==> config.mk <==
export PLATFORM = ihp-sg13g2
export DESIGN_NAME = ca_ctrl
export DESIGN_NICKNAME = d
export VERILOG_FILES = /design/src/rtl/ca_ctrl.sv
export SDC_FILE = /design/constraint.sdc
export NUM_CORES = 1
export LEC_CHECK = 0
export BUFFER_PORTS_ARGS = -buffer_cell sg13g2_buf_2
export CAP_MARGIN = 20
export CORE_UTILIZATION = 55
export CTS_BUF_LIST = sg13g2_buf_8 sg13g2_buf_16
export CTS_CLUSTER_DIAMETER = 40
export DETAILED_ROUTE_END_ITERATION = 7
export PLACE_DENSITY_LB_ADDON = 0.08
export SETUP_SLACK_MARGIN = 0.15
export SLEW_MARGIN = 20
export SYNTH_ARGS = -nofsm -noshare
export SYNTH_HDL_FRONTEND = slang
export SYNTH_SLANG_ARGS = --single-unit
==> constraint.sdc <==
create_clock -name CLOCK_50 -period 1.6 [get_ports CLOCK_50]
set_input_delay 0.32 -clock CLOCK_50 [delete_from_list [all_inputs] [get_ports CLOCK_50]]
set_output_delay 0.32 -clock CLOCK_50 [all_outputs]
set_load 0.1 [all_outputs]
==> src/rtl/ca_ctrl.sv <==
// -----------------------------------------------------------------------------
// ca_ctrl
// Draws a one-dimensional elementary cellular automaton on a VGA adapter. Each
// generation is one pixel row. The seed and the Wolfram rule are held in
// registers that keep their values from one run to the next.
//
// Parameters
//   CELLS   cells per generation (pixel columns), at least 9, at most 256
//   ROWS    generations per run (pixel rows), at most 128
//   DELAY   idle cycles between generations (0 = none)
//
// Ports
//   CLOCK_50    in   sole clock, rising edge
//   resetn      in   asynchronous active-low reset
//   load_init   in   capture init_state into the seed register (IDLE/DONE only)
//   init_state  in   9-bit seed pattern, centred on the row
//   load_rule   in   capture rule into the rule register (IDLE/DONE only)
//   rule        in   8-bit Wolfram rule number
//   start       in   begin a run (IDLE/DONE only)
//   x, y        out  pixel column / row
//   colour      out  3'b111 for a live cell, 3'b000 for a dead one
//   plot        out  pixel write strobe
//   busy        out  run in progress
//   done        out  run finished, held until the next start
// -----------------------------------------------------------------------------
module ca_ctrl #(
   parameter int CELLS = 160,
   parameter int ROWS  = 120,
   parameter int DELAY = 0
) (
   input  logic       CLOCK_50,
   input  logic       resetn,
   input  logic       load_init,
   input  logic [8:0] init_state,
   input  logic       load_rule,
   input  logic [7:0] rule,
   input  logic       start,
   output logic [7:0] x,
   output logic [6:0] y,
   output logic [2:0] colour,
   output logic       plot,
   output logic       busy,
   output logic       done
);

   typedef enum logic [2:0] {
      IDLE,
      DRAW,
      STEP,
      WAIT,
      DONE
   } state_t;

   // The wait counter is loaded with DELAY-1 and counts down to zero.
   localparam int         WCW       = (DELAY > 1) ? $clog2(DELAY) : 1;
   localparam logic [7:0] X_LAST    = 8'(CELLS - 1);
   localparam logic [6:0] Y_LAST    = 7'(ROWS - 1);
   localparam int         SEED_BASE = CELLS / 2 - 4;

   state_t             state_q,  state_d;
   logic [8:0]         seed_q,   seed_d;
   logic [7:0]         rule_q,   rule_d;
   logic [CELLS-1:0]   row_q,    row_d;
   logic [7:0]         x_q,      x_d;
   logic [6:0]         y_q,      y_d;
   logic [2:0]         colour_q, colour_d;
   logic               plot_q,   plot_d;
   logic               busy_q,   busy_d;
   logic               done_q,   done_d;
   logic [WCW-1:0]     wait_q,   wait_d;

   logic [8:0]         seed_src;
   logic [CELLS-1:0]   seed_row;
   logic [CELLS-1:0]   next_row;
   logic [CELLS-1:0]   row_sh;
   logic [7:0]         x_inc;

   // A load on the same edge as start must take effect for that run, so the
   // working row is built from the incoming pattern rather than the register.
   assign seed_src = load_init ? init_state : seed_q;

   // Seed bit 8 lands on cell CELLS/2-4, bit 0 on cell CELLS/2+4.
   genvar gi;
   generate
      for (gi = 0; gi < CELLS; gi++) begin : g_seed
         if (gi >= SEED_BASE && gi < SEED_BASE + 9) begin : g_in
            assign seed_row[gi] = seed_src[8 - (gi - SEED_BASE)];
         end else begin : g_out
            assign seed_row[gi] = 1'b0;
         end
      end
   endgenerate

   // Next generation, all cells in parallel; neighbours wrap around the row.
   generate
      for (gi = 0; gi < CELLS; gi++) begin : g_next
         localparam int LEFT  = (gi + CELLS - 1) % CELLS;
         localparam int RIGHT = (gi + 1) % CELLS;
         assign next_row[gi] = rule_q[{row_q[LEFT], row_q[gi], row_q[RIGHT]}];
      end
   endgenerate

   // Cell under the column about to be plotted, selected by shifting the row
   // so that any x width indexes safely.
   assign x_inc  = x_q + 8'd1;
   assign row_sh = row_q >> x_inc;

   always_comb begin
      state_d  = state_q;
      seed_d   = seed_q;
      rule_d   = rule_q;
      row_d    = row_q;
      x_d      = x_q;
      y_d      = y_q;
      colour_d = 3'b000;
      plot_d   = 1'b0;
      busy_d   = busy_q;
      done_d   = done_q;
      wait_d   = wait_q;

      case (state_q)
         IDLE, DONE: begin
            if (load_init) seed_d = init_state;
            if (load_rule) rule_d = rule;
            if (start) begin
               row_d    = seed_row;
               x_d      = 8'd0;
               y_d      = 7'd0;
               busy_d   = 1'b1;
               done_d   = 1'b0;
               plot_d   = 1'b1;
               colour_d = {3{seed_row[0]}};
               state_d  = DRAW;
            end
         end

         DRAW: begin
            if (x_q == X_LAST) begin
               if (y_q == Y_LAST) begin
                  busy_d  = 1'b0;
                  done_d  = 1'b1;
                  state_d = DONE;
               end else begin
                  state_d = STEP;
               end
            end else begin
               x_d      = x_inc;
               plot_d   = 1'b1;
               colour_d = {3{row_sh[0]}};
            end
         end

         STEP: begin
            row_d = next_row;
            x_d   = 8'd0;
            y_d   = y_q + 7'd1;
            if (DELAY == 0) begin
               // Straight back to drawing: the first pixel of the new row
               // comes from the generation being written this edge.
               plot_d   = 1'b1;
               colour_d = {3{next_row[0]}};
               state_d  = DRAW;
            end else begin
               wait_d  = WCW'(DELAY - 1);
               state_d = WAIT;
            end
         end

         WAIT: begin
            if (wait_q == '0) begin
               plot_d   = 1'b1;
               colour_d = {3{row_q[0]}};
               state_d  = DRAW;
            end else begin
               wait_d = wait_q - 1'b1;
            end
         end

         default: state_d = IDLE;
      endcase
   end

   always_ff @(posedge CLOCK_50 or negedge resetn) begin
      if (!resetn) begin
         state_q  <= IDLE;
         seed_q   <= '0;
         rule_q   <= '0;
         row_q    <= '0;
         x_q      <= '0;
         y_q      <= '0;
         colour_q <= '0;
         plot_q   <= 1'b0;
         busy_q   <= 1'b0;
         done_q   <= 1'b0;
         wait_q   <= '0;
      end else begin
         state_q  <= state_d;
         seed_q   <= seed_d;
         rule_q   <= rule_d;
         row_q    <= row_d;
         x_q      <= x_d;
         y_q      <= y_d;
         colour_q <= colour_d;
         plot_q   <= plot_d;
         busy_q   <= busy_d;
         done_q   <= done_d;
         wait_q   <= wait_d;
      end
   end

   assign x      = x_q;
   assign y      = y_q;
   assign colour = colour_q;
   assign plot   = plot_q;
   assign busy   = busy_q;
   assign done   = done_q;

endmodule

==> metrics.log, run 1 <==
[metrics] residual DRC count: 0
[metrics] wire length of the first global-routing pass: around 110,000 um
[metrics] Cell Area, Synth: 34,000 um^2
[metrics] Routed WL: 72,700 um
[metrics] count of port buffers added during placement: 42
[metrics] synthesis warning total: 1
[metrics] Clock Sinks: 199
[metrics] Syn-to-layout area delta: 11.2%
[metrics] diode insertion count for antenna repair: 0
[metrics] Final Max Slew Viols: 0
[metrics] endpoints failing hold: 0
[metrics] clock network power share: 0.406
[metrics] Maximum Capacitance Violations: 0
[metrics] GRT overflow: 0
[metrics] number of nets produced by synthesis: 1,766
[metrics] sequential element share of the synthesized area: 0.287
[metrics] CP max-delay cell: sg13g2_mux4_1
[metrics] violations in the final reports: fanout limit
[metrics] endpoints failing setup: 0
[metrics] number of library cell types mapped by synthesis: 31
[metrics] Nets: just over 2k
[metrics] run status: finished with violations
[metrics] number of instances in the synthesized netlist: about 1.7k
[metrics] CP Class: flip-flop to flip-flop
[metrics] Peak VDD IR: approximately 6.8 mV
[metrics] fraction of power spent switching nets: 0.152
[metrics] CTS root buffer: sg13g2_buf_8
[metrics] critical path endpoint category: flip-flop
[metrics] pins over their fanout limit: 1
[metrics] delay of the slowest cell on the worst path: 230 ps
[metrics] via count: around 15k
[metrics] data required time at the worst endpoint: 1850 ps
[metrics] Clock Latency Late Sink: 390 ps
[metrics] Initial DRT Pass Iterations: 5
[metrics] level count of the clock H-tree: 5
[metrics] Row Count: 65
[metrics] worst clock skew: 13.0 ps
[metrics] leak pwr: 1690 nW
[metrics] PwrDens: 303 nW/um^2
[metrics] final weighted congestion in routability-driven placement: 0.458
[metrics] Period Utilization, post-route: 0.985
[metrics] arrival time of the worst setup path: 1830 ps
[metrics] # Taps: 0
[metrics] Clock Path Buffers: 3
[metrics] die width: about 280 um
[metrics] critical path peak fanout: 5
[metrics] average vias per placed instance: 7.63
[metrics] fraction of layout cells with a size suffix above 1: 0.121
[metrics] unrepaired setup endpoints after global routing: true
[metrics] worst-case headroom to the max-slew limit: 0.864
[metrics] slew at the pin closest to its max-slew limit: 341 ps
[metrics] post-DR wirelength/cell: 36.3 um
[metrics] 1st-iter DRT viols: around 1.1k
[metrics] maximum number of pins on one net before global-route repair: 17
[metrics] core area: 61,000 um^2
[metrics] time the final worst path needs with I/O delays and setup: 1580 ps
[metrics] class of the tightest hold or removal check: input pin to flip-flop
[metrics] IO Pins: 43
[metrics] sequential cell fraction of total power: 0.583
[metrics] switching power: around 1.7 mW
[metrics] clock-pin slew on the worst setup and hold paths: 30 ps
[metrics] finished layout cell area: ~38,000 um^2
[metrics] Placement Cell Area: 36,000 um^2
[metrics] count of cells along the worst hold path: 2
[metrics] Initial Util: 0.557
[metrics] die area: 80,400 um^2
[metrics] DP Wirelength: 55,800 um
[metrics] internal portion of total power: 9.71 mW
[metrics] CP Cell Sequence: nand3_1, or2_2, xnor2_1, buf_4, mux4_1, nand2b_1, a221oi_1, nor4_2, a21oi_2
[metrics] cells on worst reg2reg path: 9
[metrics] GRT Util Overall: 0.117
[metrics] fmax: roughly 0.63 GHz
[metrics] Die Y-Extent: 283 um
[metrics] vias in the first global route: between 15k and 20k
[metrics] Combinational Power Share: 0.011
[metrics] share of the core filled with cells: 0.619
[metrics] crit path launch type: flip-flop
[metrics] remaining antenna violation count: 0
[metrics] CTS Buf Count: slightly below 50
[metrics] number of register bits inferred by synthesis: slightly below 200
[metrics] initial antenna violation count: 0
[metrics] Syn Area/Cell: 19.5 um^2
[metrics] CTS tree: built
## sequential cells by signal, indices dropped and copies added (netlist names)
name and flops:
colour 1, state_q 3, y 7, plot 1, seed_q 9, busy 1
row_q 160, rule_q 8, done 1, x 8
## worst max-delay path, delay by kind of cell, from the launching register on
family / cells / cell delay, ps
and+or+nand+nor: 4 / 570
buffers and inverters: 1 / 140
DFF: 1 / 200
xor gates and xnor gates: 1 / 120
AOI/OAI and AO/OA: 2 / 190
muxes: 1 / 230
## layout make-up
cell class,count,area (um^2)
fill,2959,23200
sequential,199,9760
clock buffer,49,1500
multi-input combinational,1021,20500
timing repair buffer,563,5010
inverter,164,896
clock inverter,8,43.5
## cells in the mapped netlist (all sizes together)
cell,instances,area [um^2]
nand3b,3,38.1
nor4,3,43.5
nand2,41,298
a21oi,86,786
nand2b,11,99.8
and3,1,12.7
xnor2,7,102
a22oi,97,1050
a221oi,10,145
or2,9,81.6
xor2,1,14.5
nor3,7,63.5
mux2,111,2010
nor2,13,94.3
buf,360,2780
and2,3,27.2
nor2b,15,136
nand4,2,21.8
mux4,345,13100
inv,164,896
a21o,7,88.9
dfrbpq,199,9750
o21ai,155,1410
nand3,93,844
and4,1,14.5
## per-stage QoR
stage | power (mW) | setup TNS (ps) | setup slack [ps] | hold WS (ps) | instances
after floorplan | 6.76 | -107 | -107 | 289 | 1744
after global placement | 6.88 | -44.7 | -44.7 | 280 | 1935
after detailed placement | 6.88 | -53.8 | -53.8 | 295 | 1936
after CTS | 11.5 | 0 | 98.6 | 92.4 | 2003
after global routing | 11.7 | -27.5 | -27.5 | 80.9 | 2004
final | 11.5 | 0 | 23.2 | 129 | 2004
## cells in the final DEF (no fill, tap or decap), types with 41 or more instances in the layout
cell type,netlist,final
sg13g2_a21oi_1,85,85
sg13g2_inv_1,162,170
sg13g2_dfrbpq_1,199,193
sg13g2_mux2_1,111,111
sg13g2_a22oi_1,97,97
sg13g2_buf_8,3,68
sg13g2_buf_1,306,383
sg13g2_nand2_1,41,41
sg13g2_o21ai_1,155,155
sg13g2_buf_2,46,128
sg13g2_mux4_1,345,345
sg13g2_nand3_1,93,93
## kinds of logic (layout without fill, tap and decap cells)
logic type / Yosys count / count (layout) / share of synthesized area
muxes: 456 / 456 / 0.446
xor gates and xnor gates: 8 / 8 / 0.00342
buffers and inverters: 524 / 784 / 0.108
AOI/OAI and AO/OA: 355 / 355 / 0.102
DFF: 199 / 199 / 0.287
and+or+nand+nor: 202 / 202 / 0.0523
## final timing paths
check / from / to / slack, ps
worst max-delay path: x[1] / colour[1] / 20
worst min register to register: busy / busy / 300
worst min-delay path: rule[0] / rule_q[0] / 130
worst max register to register: x[1] / colour[1] / 20
min in group asynchronous: resetn / row_q[13] / 290
max in group asynchronous: resetn / row_q[127] / 800
## routing by layer
metal / routed length (um) / GRT usage / vias up
Metal1: - / - / 7598
Metal4: 2710 / 0.00310 / 8
Metal3: 31400 / 0.181 / 390
Metal2: 38500 / 0.297 / 7288
Metal5: 74 / 0 / -
## what timing repair did
action | in CTS | in global routing
hold buffers | 0 | 0
resized for setup | 22 | 9
endpoints found under the setup margin | 5 | 10
setup buffers | 10 | 1
pin swaps | 7 | 2
## power groups by stage
| stage | registers, mW | logic, mW | clock network, mW |
|---|---|---|---|
| final | 6.68 | 0.127 | 4.65 |
| after global routing | 6.68 | 0.140 | 4.93 |
| after CTS | 6.68 | 0.129 | 4.69 |
| after detailed placement | 6.75 | 0.128 | 0 |
| after global placement | 6.75 | 0.127 | 0 |
| after floorplan | 6.75 | 0.0101 | 0 |
(Power assumes the default switching activity.)
==> run 2, diff against run 1 <==
--- a/config.mk
+++ b/config.mk
@@ -12,7 +12,7 @@
 export CTS_CLUSTER_DIAMETER = 40
 export DETAILED_ROUTE_END_ITERATION = 7
 export PLACE_DENSITY_LB_ADDON = 0.08
-export SETUP_SLACK_MARGIN = 0.15
+export RECOVER_POWER = 25
 export SLEW_MARGIN = 20
 export SYNTH_ARGS = -nofsm -noshare
 export SYNTH_HDL_FRONTEND = slang
==> run 2 against run 1 <==
Against the previous run:
- the flow still finishes with violations (fanout limit)
- clock-buffer cell count did not move
- critical endpoint unchanged
- sequential cell count stayed put
- maximum frequency shrank 0.69%
- register-to-register slack barely moved
- critical path depth is 1 higher
- largest power group unchanged
- setup slack got worse by 11 ps
- via count about the same
- core utilization about the same
- wire length increased by 0.33%
- highest routed layer unchanged
- die area did not move
- final cell count is the same
- sequential power hardly changed
==> metrics.log, run 2 (same netlist as run 1, synthesis figures left out) <==
[metrics] Nets: 2,020
[metrics] data required time at the worst endpoint: about 1900 ps
[metrics] die width: around 280 um
[metrics] destination of the critical timing path: colour[1]
[metrics] finished layout cell area: 37,700 um^2
[metrics] biggest regs: row_q (160), seed_q (9)
[metrics] endpoints failing hold: 0
[metrics] top library cells by usage in the layout, fill and taps aside: sg13g2_buf_1 (402), sg13g2_mux4_1 (345), sg13g2_dfrbpq_1 (195), sg13g2_inv_1 (170), sg13g2_o21ai_1 (155)
[metrics] level count of the clock H-tree: 5
[metrics] critical path peak fanout: 8
[metrics] Buf+Inv Stages, Crit Path: 2
[metrics] CTS Buf Count: 49
[metrics] critical path endpoint category: flip-flop
[metrics] clock-pin slew on the worst setup and hold paths: about 30 ps
[metrics] endpoints failing setup: 0
[metrics] run status: finished with violations
[metrics] maximum number of pins on one net before global-route repair: 17
[metrics] Final Max Slew Viols: 0
[metrics] DP Wirelength: roughly 56,000 um
[metrics] vias in the first global route: 15.2k
[metrics] fmax: approximately 0.63 GHz
[metrics] CP Cell Sequence: nand3_1, or2_2, xnor2_1, buf_1, buf_2, mux4_1, mux2_1, o21ai_1, a21o_1, a21oi_2
[metrics] CP max-delay cell: sg13g2_mux4_1
[metrics] IO Pins: 43
[metrics] CP Class: flip-flop to flip-flop
[metrics] Placement Cell Area: 36,200 um^2
[metrics] count of cells along the worst hold path: 2
[metrics] PwrDens: 303 nW/um^2
[metrics] time the final worst path needs with I/O delays and setup: ~1600 ps
[metrics] # Taps: 0
[metrics] Clock Sinks: 199
[metrics] hold bufs inserted after CTS: 0
[metrics] Syn-to-layout area delta: 11.1%
[metrics] die area: roughly 80,000 um^2
[metrics] Clock Path Buffers: 3
[metrics] core area: 61,000 um^2
[metrics] wire length of the first global-routing pass: roughly 110,000 um
[metrics] worst-case headroom to the max-slew limit: 0.857
[metrics] final weighted congestion in routability-driven placement: 0.475
[metrics] Maximum Capacitance Violations: 0
[metrics] Peak VDD IR: just over 7 mV
[metrics] violations in the final reports: fanout limit
[metrics] GRT overflow: 0
[metrics] Die Y-Extent: approximately 280 um
[metrics] most common cell after layout, fill and taps aside: sg13g2_buf_1
[metrics] HP Start: rule[4]
[metrics] cells on worst reg2reg path: 10
[metrics] WHS: 129 ps
[metrics] GRT Util Overall: 0.118
[metrics] setup slack, reg-to-reg: around 12 ps
[metrics] CTS root buffer: sg13g2_buf_8
[metrics] Clock Latency Late Sink: 380 ps
[metrics] Initial Util: 0.557
[metrics] arrival time of the worst setup path: 1850 ps
[metrics] unrepaired setup endpoints after global routing: true
[metrics] pins over their fanout limit: 1
[metrics] Routed WL: 73,000 um
[metrics] leak pwr: 1670 nW
[metrics] startpoint of the worst setup timing path: x[1]
[metrics] count of cell instances traversed by the critical path: 10
[metrics] initial antenna violation count: 0
[metrics] delay of the slowest cell on the worst path: roughly 240 ps
[metrics] diode insertion count for antenna repair: 0
[metrics] fraction of layout cells with a size suffix above 1: 0.112
[metrics] post-DR wirelength/cell: 36.4 um
[metrics] crit path launch type: flip-flop
[metrics] average vias per placed instance: 7.63
[metrics] Initial DRT Pass Iterations: 6
[metrics] CTS tree: built
[metrics] remaining antenna violation count: 0
[metrics] class of the tightest hold or removal check: input pin to flip-flop
[metrics] Reg2Reg Capture Point: colour[1]
[metrics] Largest Register: row_q
[metrics] residual DRC count: 0
[metrics] Crit path max-delay family: multiplexers
[metrics] worst reg2reg startpoint: x[1]
[metrics] via count: 15.3k
[metrics] slew at the pin closest to its max-slew limit: 358 ps
[metrics] total power: roughly 11 mW
[metrics] 1st-iter DRT viols: 1,010
[metrics] max reg flops: 160
[metrics] worst clock skew: 10.8 ps
[metrics] Period Utilization, post-route: 0.992
[metrics] count of port buffers added during placement: 42
[metrics] Row Count: 65
## run 2: changes by cell type in the layout (fill, tap and decap cells not counted), moves of 2 or more
| cell | previous run | this run |
|---|---|---|
| sg13g2_buf_2 | 128 | 107 |
| sg13g2_buf_4 | 17 | 20 |
| sg13g2_dfrbpq_2 | 6 | 4 |
| sg13g2_buf_1 | 383 | 402 |
| sg13g2_dfrbpq_1 | 193 | 195 |
## run 2: power breakdown
part	internal, mW	switching, mW	total (mW)
Sequential	6.68	0	6.68
Combinational	0.0329	0.0858	0.119
Clock	2.99	1.65	4.63
Total	9.71	1.73	11.4
## run 2: worst min-delay path by stage
| stage | endpoint |
|---|---|
| final | rule_q[4] |
| after global routing | rule_q[4] |
| after global placement | busy |
| after floorplan | state_q[2] |
| after CTS | rule_q[1] |
| after detailed placement | busy |
## run 2: per-stage QoR
stage | util | setup TNS, ps | worst slack [ps] | instances
global route | 0.619 | -53.4 | -53.4 | 2004
finish | 0.619 | 0 | 12.3 | 2004
floorplan | - | -107 | -107 | 1744
CTS | 0.620 | 0 | 1.28 | 2002
detailed placement | 0.594 | -86.8 | -86.8 | 1944
global placement | 0.594 | -40.7 | -40.7 | 1942
## run 2: per-layer routing
metal	GRT usage	routed length, um	share of wire	vias to the layer above
Metal5	0	78	0.0011	-
Metal4	0.00278	2820	0.039	10
Metal3	0.176	30900	0.42	409
Metal2	0.308	39200	0.54	7281
Metal1	-	-	-	7589
## run 2: cell type report
cell class	count	area [um^2]
fillers	3016	23200
multi-input cells	1021	20600
flip-flops and latches	199	9760
repair buffers	563	4980
clock buffers	49	1500
inverters	164	896
clock inverters	8	43.5
## run 2: timing repair
item | 4_1_cts | 5_1_grt
setup endpoints to repair | 2 | 6
setup buffers | 1 | 2
pin swaps | 1 | 2
resized for setup | 5 | 11
==> run 3, diff against run 2 <==
--- a/config.mk
+++ b/config.mk
@@ -5,12 +5,12 @@
 export SDC_FILE = /design/constraint.sdc
 export NUM_CORES = 1
 export LEC_CHECK = 0
-export BUFFER_PORTS_ARGS = -buffer_cell sg13g2_buf_2
 export CAP_MARGIN = 20
 export CORE_UTILIZATION = 55
 export CTS_BUF_LIST = sg13g2_buf_8 sg13g2_buf_16
 export CTS_CLUSTER_DIAMETER = 40
 export DETAILED_ROUTE_END_ITERATION = 7
+export DONT_BUFFER_PORTS = 1
 export PLACE_DENSITY_LB_ADDON = 0.08
 export RECOVER_POWER = 25
 export SLEW_MARGIN = 20
==> run 3 against run 2 <==
Against the previous run:
- the run still ends with fanout limit unresolved
- clock skew grew 2.7 ps
- via count shrank 2.1%
- die area is the same
==> metrics.log, run 3 (same netlist as run 1, synthesis figures left out) <==
[metrics] total power: 11.3 mW
[metrics] PwrDens: 305 nW/um^2
[metrics] Placement Cell Area: ~35,000 um^2
[metrics] CTS tree: built
[metrics] slew at the pin closest to its max-slew limit: 549 ps
[metrics] vias in the first global route: 15.1k
[metrics] 1st-iter DRT viols: 1,001
[metrics] most common cell after layout, fill and taps aside: sg13g2_buf_1
[metrics] pins over their fanout limit: 1
[metrics] Largest Register: row_q
[metrics] Die Y-Extent: roughly 280 um
[metrics] violations in the final reports: fanout limit
[metrics] final weighted congestion in routability-driven placement: about 0.47
[metrics] run status: finished with violations
[metrics] time the final worst path needs with I/O delays and setup: 1550 ps
[metrics] CP max-delay cell: sg13g2_mux4_1
[metrics] endpoints failing hold: 0
[metrics] Initial DRT Pass Iterations: 5
[metrics] remaining antenna violation count: 0
[metrics] wire length on Metal4: 2660 um
[metrics] unrepaired setup endpoints after global routing: true
[metrics] endpoints failing setup: 0
[metrics] GRT overflow: 0
[metrics] Clock Sinks: ~200
[metrics] Maximum Capacitance Violations: 0
[metrics] finished layout cell area: 37,100 um^2
[metrics] TNS Setup: 0 ps
[metrics] top library cells by usage in the layout, fill and taps aside: sg13g2_buf_1 (386), sg13g2_mux4_1 (345), sg13g2_dfrbpq_1 (195), sg13g2_inv_1 (170), sg13g2_o21ai_1 (155)
[metrics] core area: 61,000 um^2
[metrics] initial antenna violation count: 0
[metrics] worst clock skew: 13.5 ps
[metrics] GRT Util Overall: 0.116
[metrics] IO Pins: 43
[metrics] Reg2Reg Capture Point: colour[1]
[metrics] class of the tightest hold or removal check: input pin to async pin
[metrics] Syn-to-layout area delta: 9.33%
[metrics] die width: ~280 um
[metrics] Peak VDD IR: around 4.7 mV
[metrics] # Taps: 0
[metrics] diode insertion count for antenna repair: 0
[metrics] data required time at the worst endpoint: 1860 ps
[metrics] CP Class: flip-flop to flip-flop
[metrics] maximum number of pins on one net before global-route repair: 200
[metrics] Metal3 routed wirelength: 30,500 um
[metrics] setup slack, reg-to-reg: 50 ps
[metrics] residual DRC count: 0
[metrics] count of port buffers added during placement: 0
[metrics] average vias per placed instance: a little under 8
[metrics] hold bufs inserted after CTS: 0
[metrics] level count of the clock H-tree: 5
[metrics] CTS Buf Count: 49
[metrics] detailed-routing wirelength on Metal2: ~38,000 um
[metrics] Buf+Inv Stages, Crit Path: 1
[metrics] via count: between 10k and 15k
[metrics] arrival time of the worst setup path: 1810 ps
[metrics] Initial Util: 0.557
[metrics] Period Utilization, post-route: 0.972
[metrics] Nets: 1,962
[metrics] fmax: approximately 0.64 GHz
[metrics] critical path endpoint category: flip-flop
[metrics] biggest regs: row_q (160), seed_q (9)
[metrics] post-place setup slack: 42.1 ps
[metrics] clock-pin slew on the worst setup and hold paths: 30 ps
[metrics] max reg flops: 160
[metrics] worst reg2reg startpoint: x[1]
[metrics] cells on worst reg2reg path: 9
[metrics] Crit path max-delay family: simple AND/OR/NAND/NOR gates
[metrics] delay of the slowest cell on the worst path: 230 ps
[metrics] die area: 80,400 um^2
[metrics] wire length of the first global-routing pass: 111,000 um
[metrics] post-DR wirelength/cell: 36.7 um
[metrics] Clock Path Buffers: 3
[metrics] Final Max Slew Viols: 0
[metrics] slack of the critical path: 45.0 ps
[metrics] critical path peak fanout: 6
[metrics] worst-case headroom to the max-slew limit: 0.781
[metrics] Clock Latency Late Sink: 390 ps
[metrics] DP Wirelength: 53,400 um
[metrics] number of instances in the placed design: 1,883
[metrics] leak pwr: 1710 nW
[metrics] fraction of layout cells with a size suffix above 1: 0.0915
[metrics] post-layout instance count excluding filler cells: roughly 2k
[metrics] CP Cell Sequence: nand3_1, or2_1, xnor2_1, buf_2, mux4_1, nand2b_1, a221oi_1, nor4_2, a21oi_2
[metrics] Routed WL: 71,500 um
[metrics] CTS root buffer: sg13g2_buf_8
[metrics] crit path launch type: flip-flop
[metrics] Row Count: 65
## run 3: cell type report
cell class,instances,area (um^2)
Timing Repair Buffer,505,4390
Inverter,164,896
Fill cell,2979,23800
Clock inverter,8,43.5
Clock buffer,49,1500
Sequential cell,199,9760
Multi-Input combinational cell,1021,20500
## run 3: stage by stage
stage                     utilization  hold slack [ps]
after detailed placement        0.582              310
after floorplan                     -              289
after CTS                       0.608             15.9
after global routing            0.609             10.7
final                           0.609             54.1
after global placement          0.582              307
## run 3: power breakdown
group | switching (mW) | internal, mW
combinational | 0.00261 | 0.00558
sequential | 0 | 6.68
clock | 1.65 | 2.99
## run 3: how the worst max path moves through the flow
stage / cells past startpoint / slack, ps / to / startpoint
2_1_floorplan: 12 / -110 / colour[1] / x[0]
3_3_place_gp: 10 / 70 / colour[1] / x[1]
3_5_place_dp: 10 / 40 / colour[1] / x[1]
4_1_cts: 10 / 5 / colour[1] / x[1]
5_1_grt: 10 / -50 / colour[1] / x[1]
6_report: 9 / 50 / colour[1] / x[1]
## run 3: per-layer routing
| metal | GRT usage | part of all wire | vias up |
|---|---|---|---|
| Metal5 | 0 | 0.00013 | - |
| Metal4 | 0.00134 | 0.037 | 2 |
| Metal3 | 0.175 | 0.43 | 386 |
| Metal2 | 0.299 | 0.54 | 7092 |
| Metal1 | - | - | 7482 |
## run 3: what timing repair did
item                                    CTS  global route
setup buffers                             0             6
resized for setup                         6             9
pin swaps                                 0             5
endpoints found under the setup margin    2             4
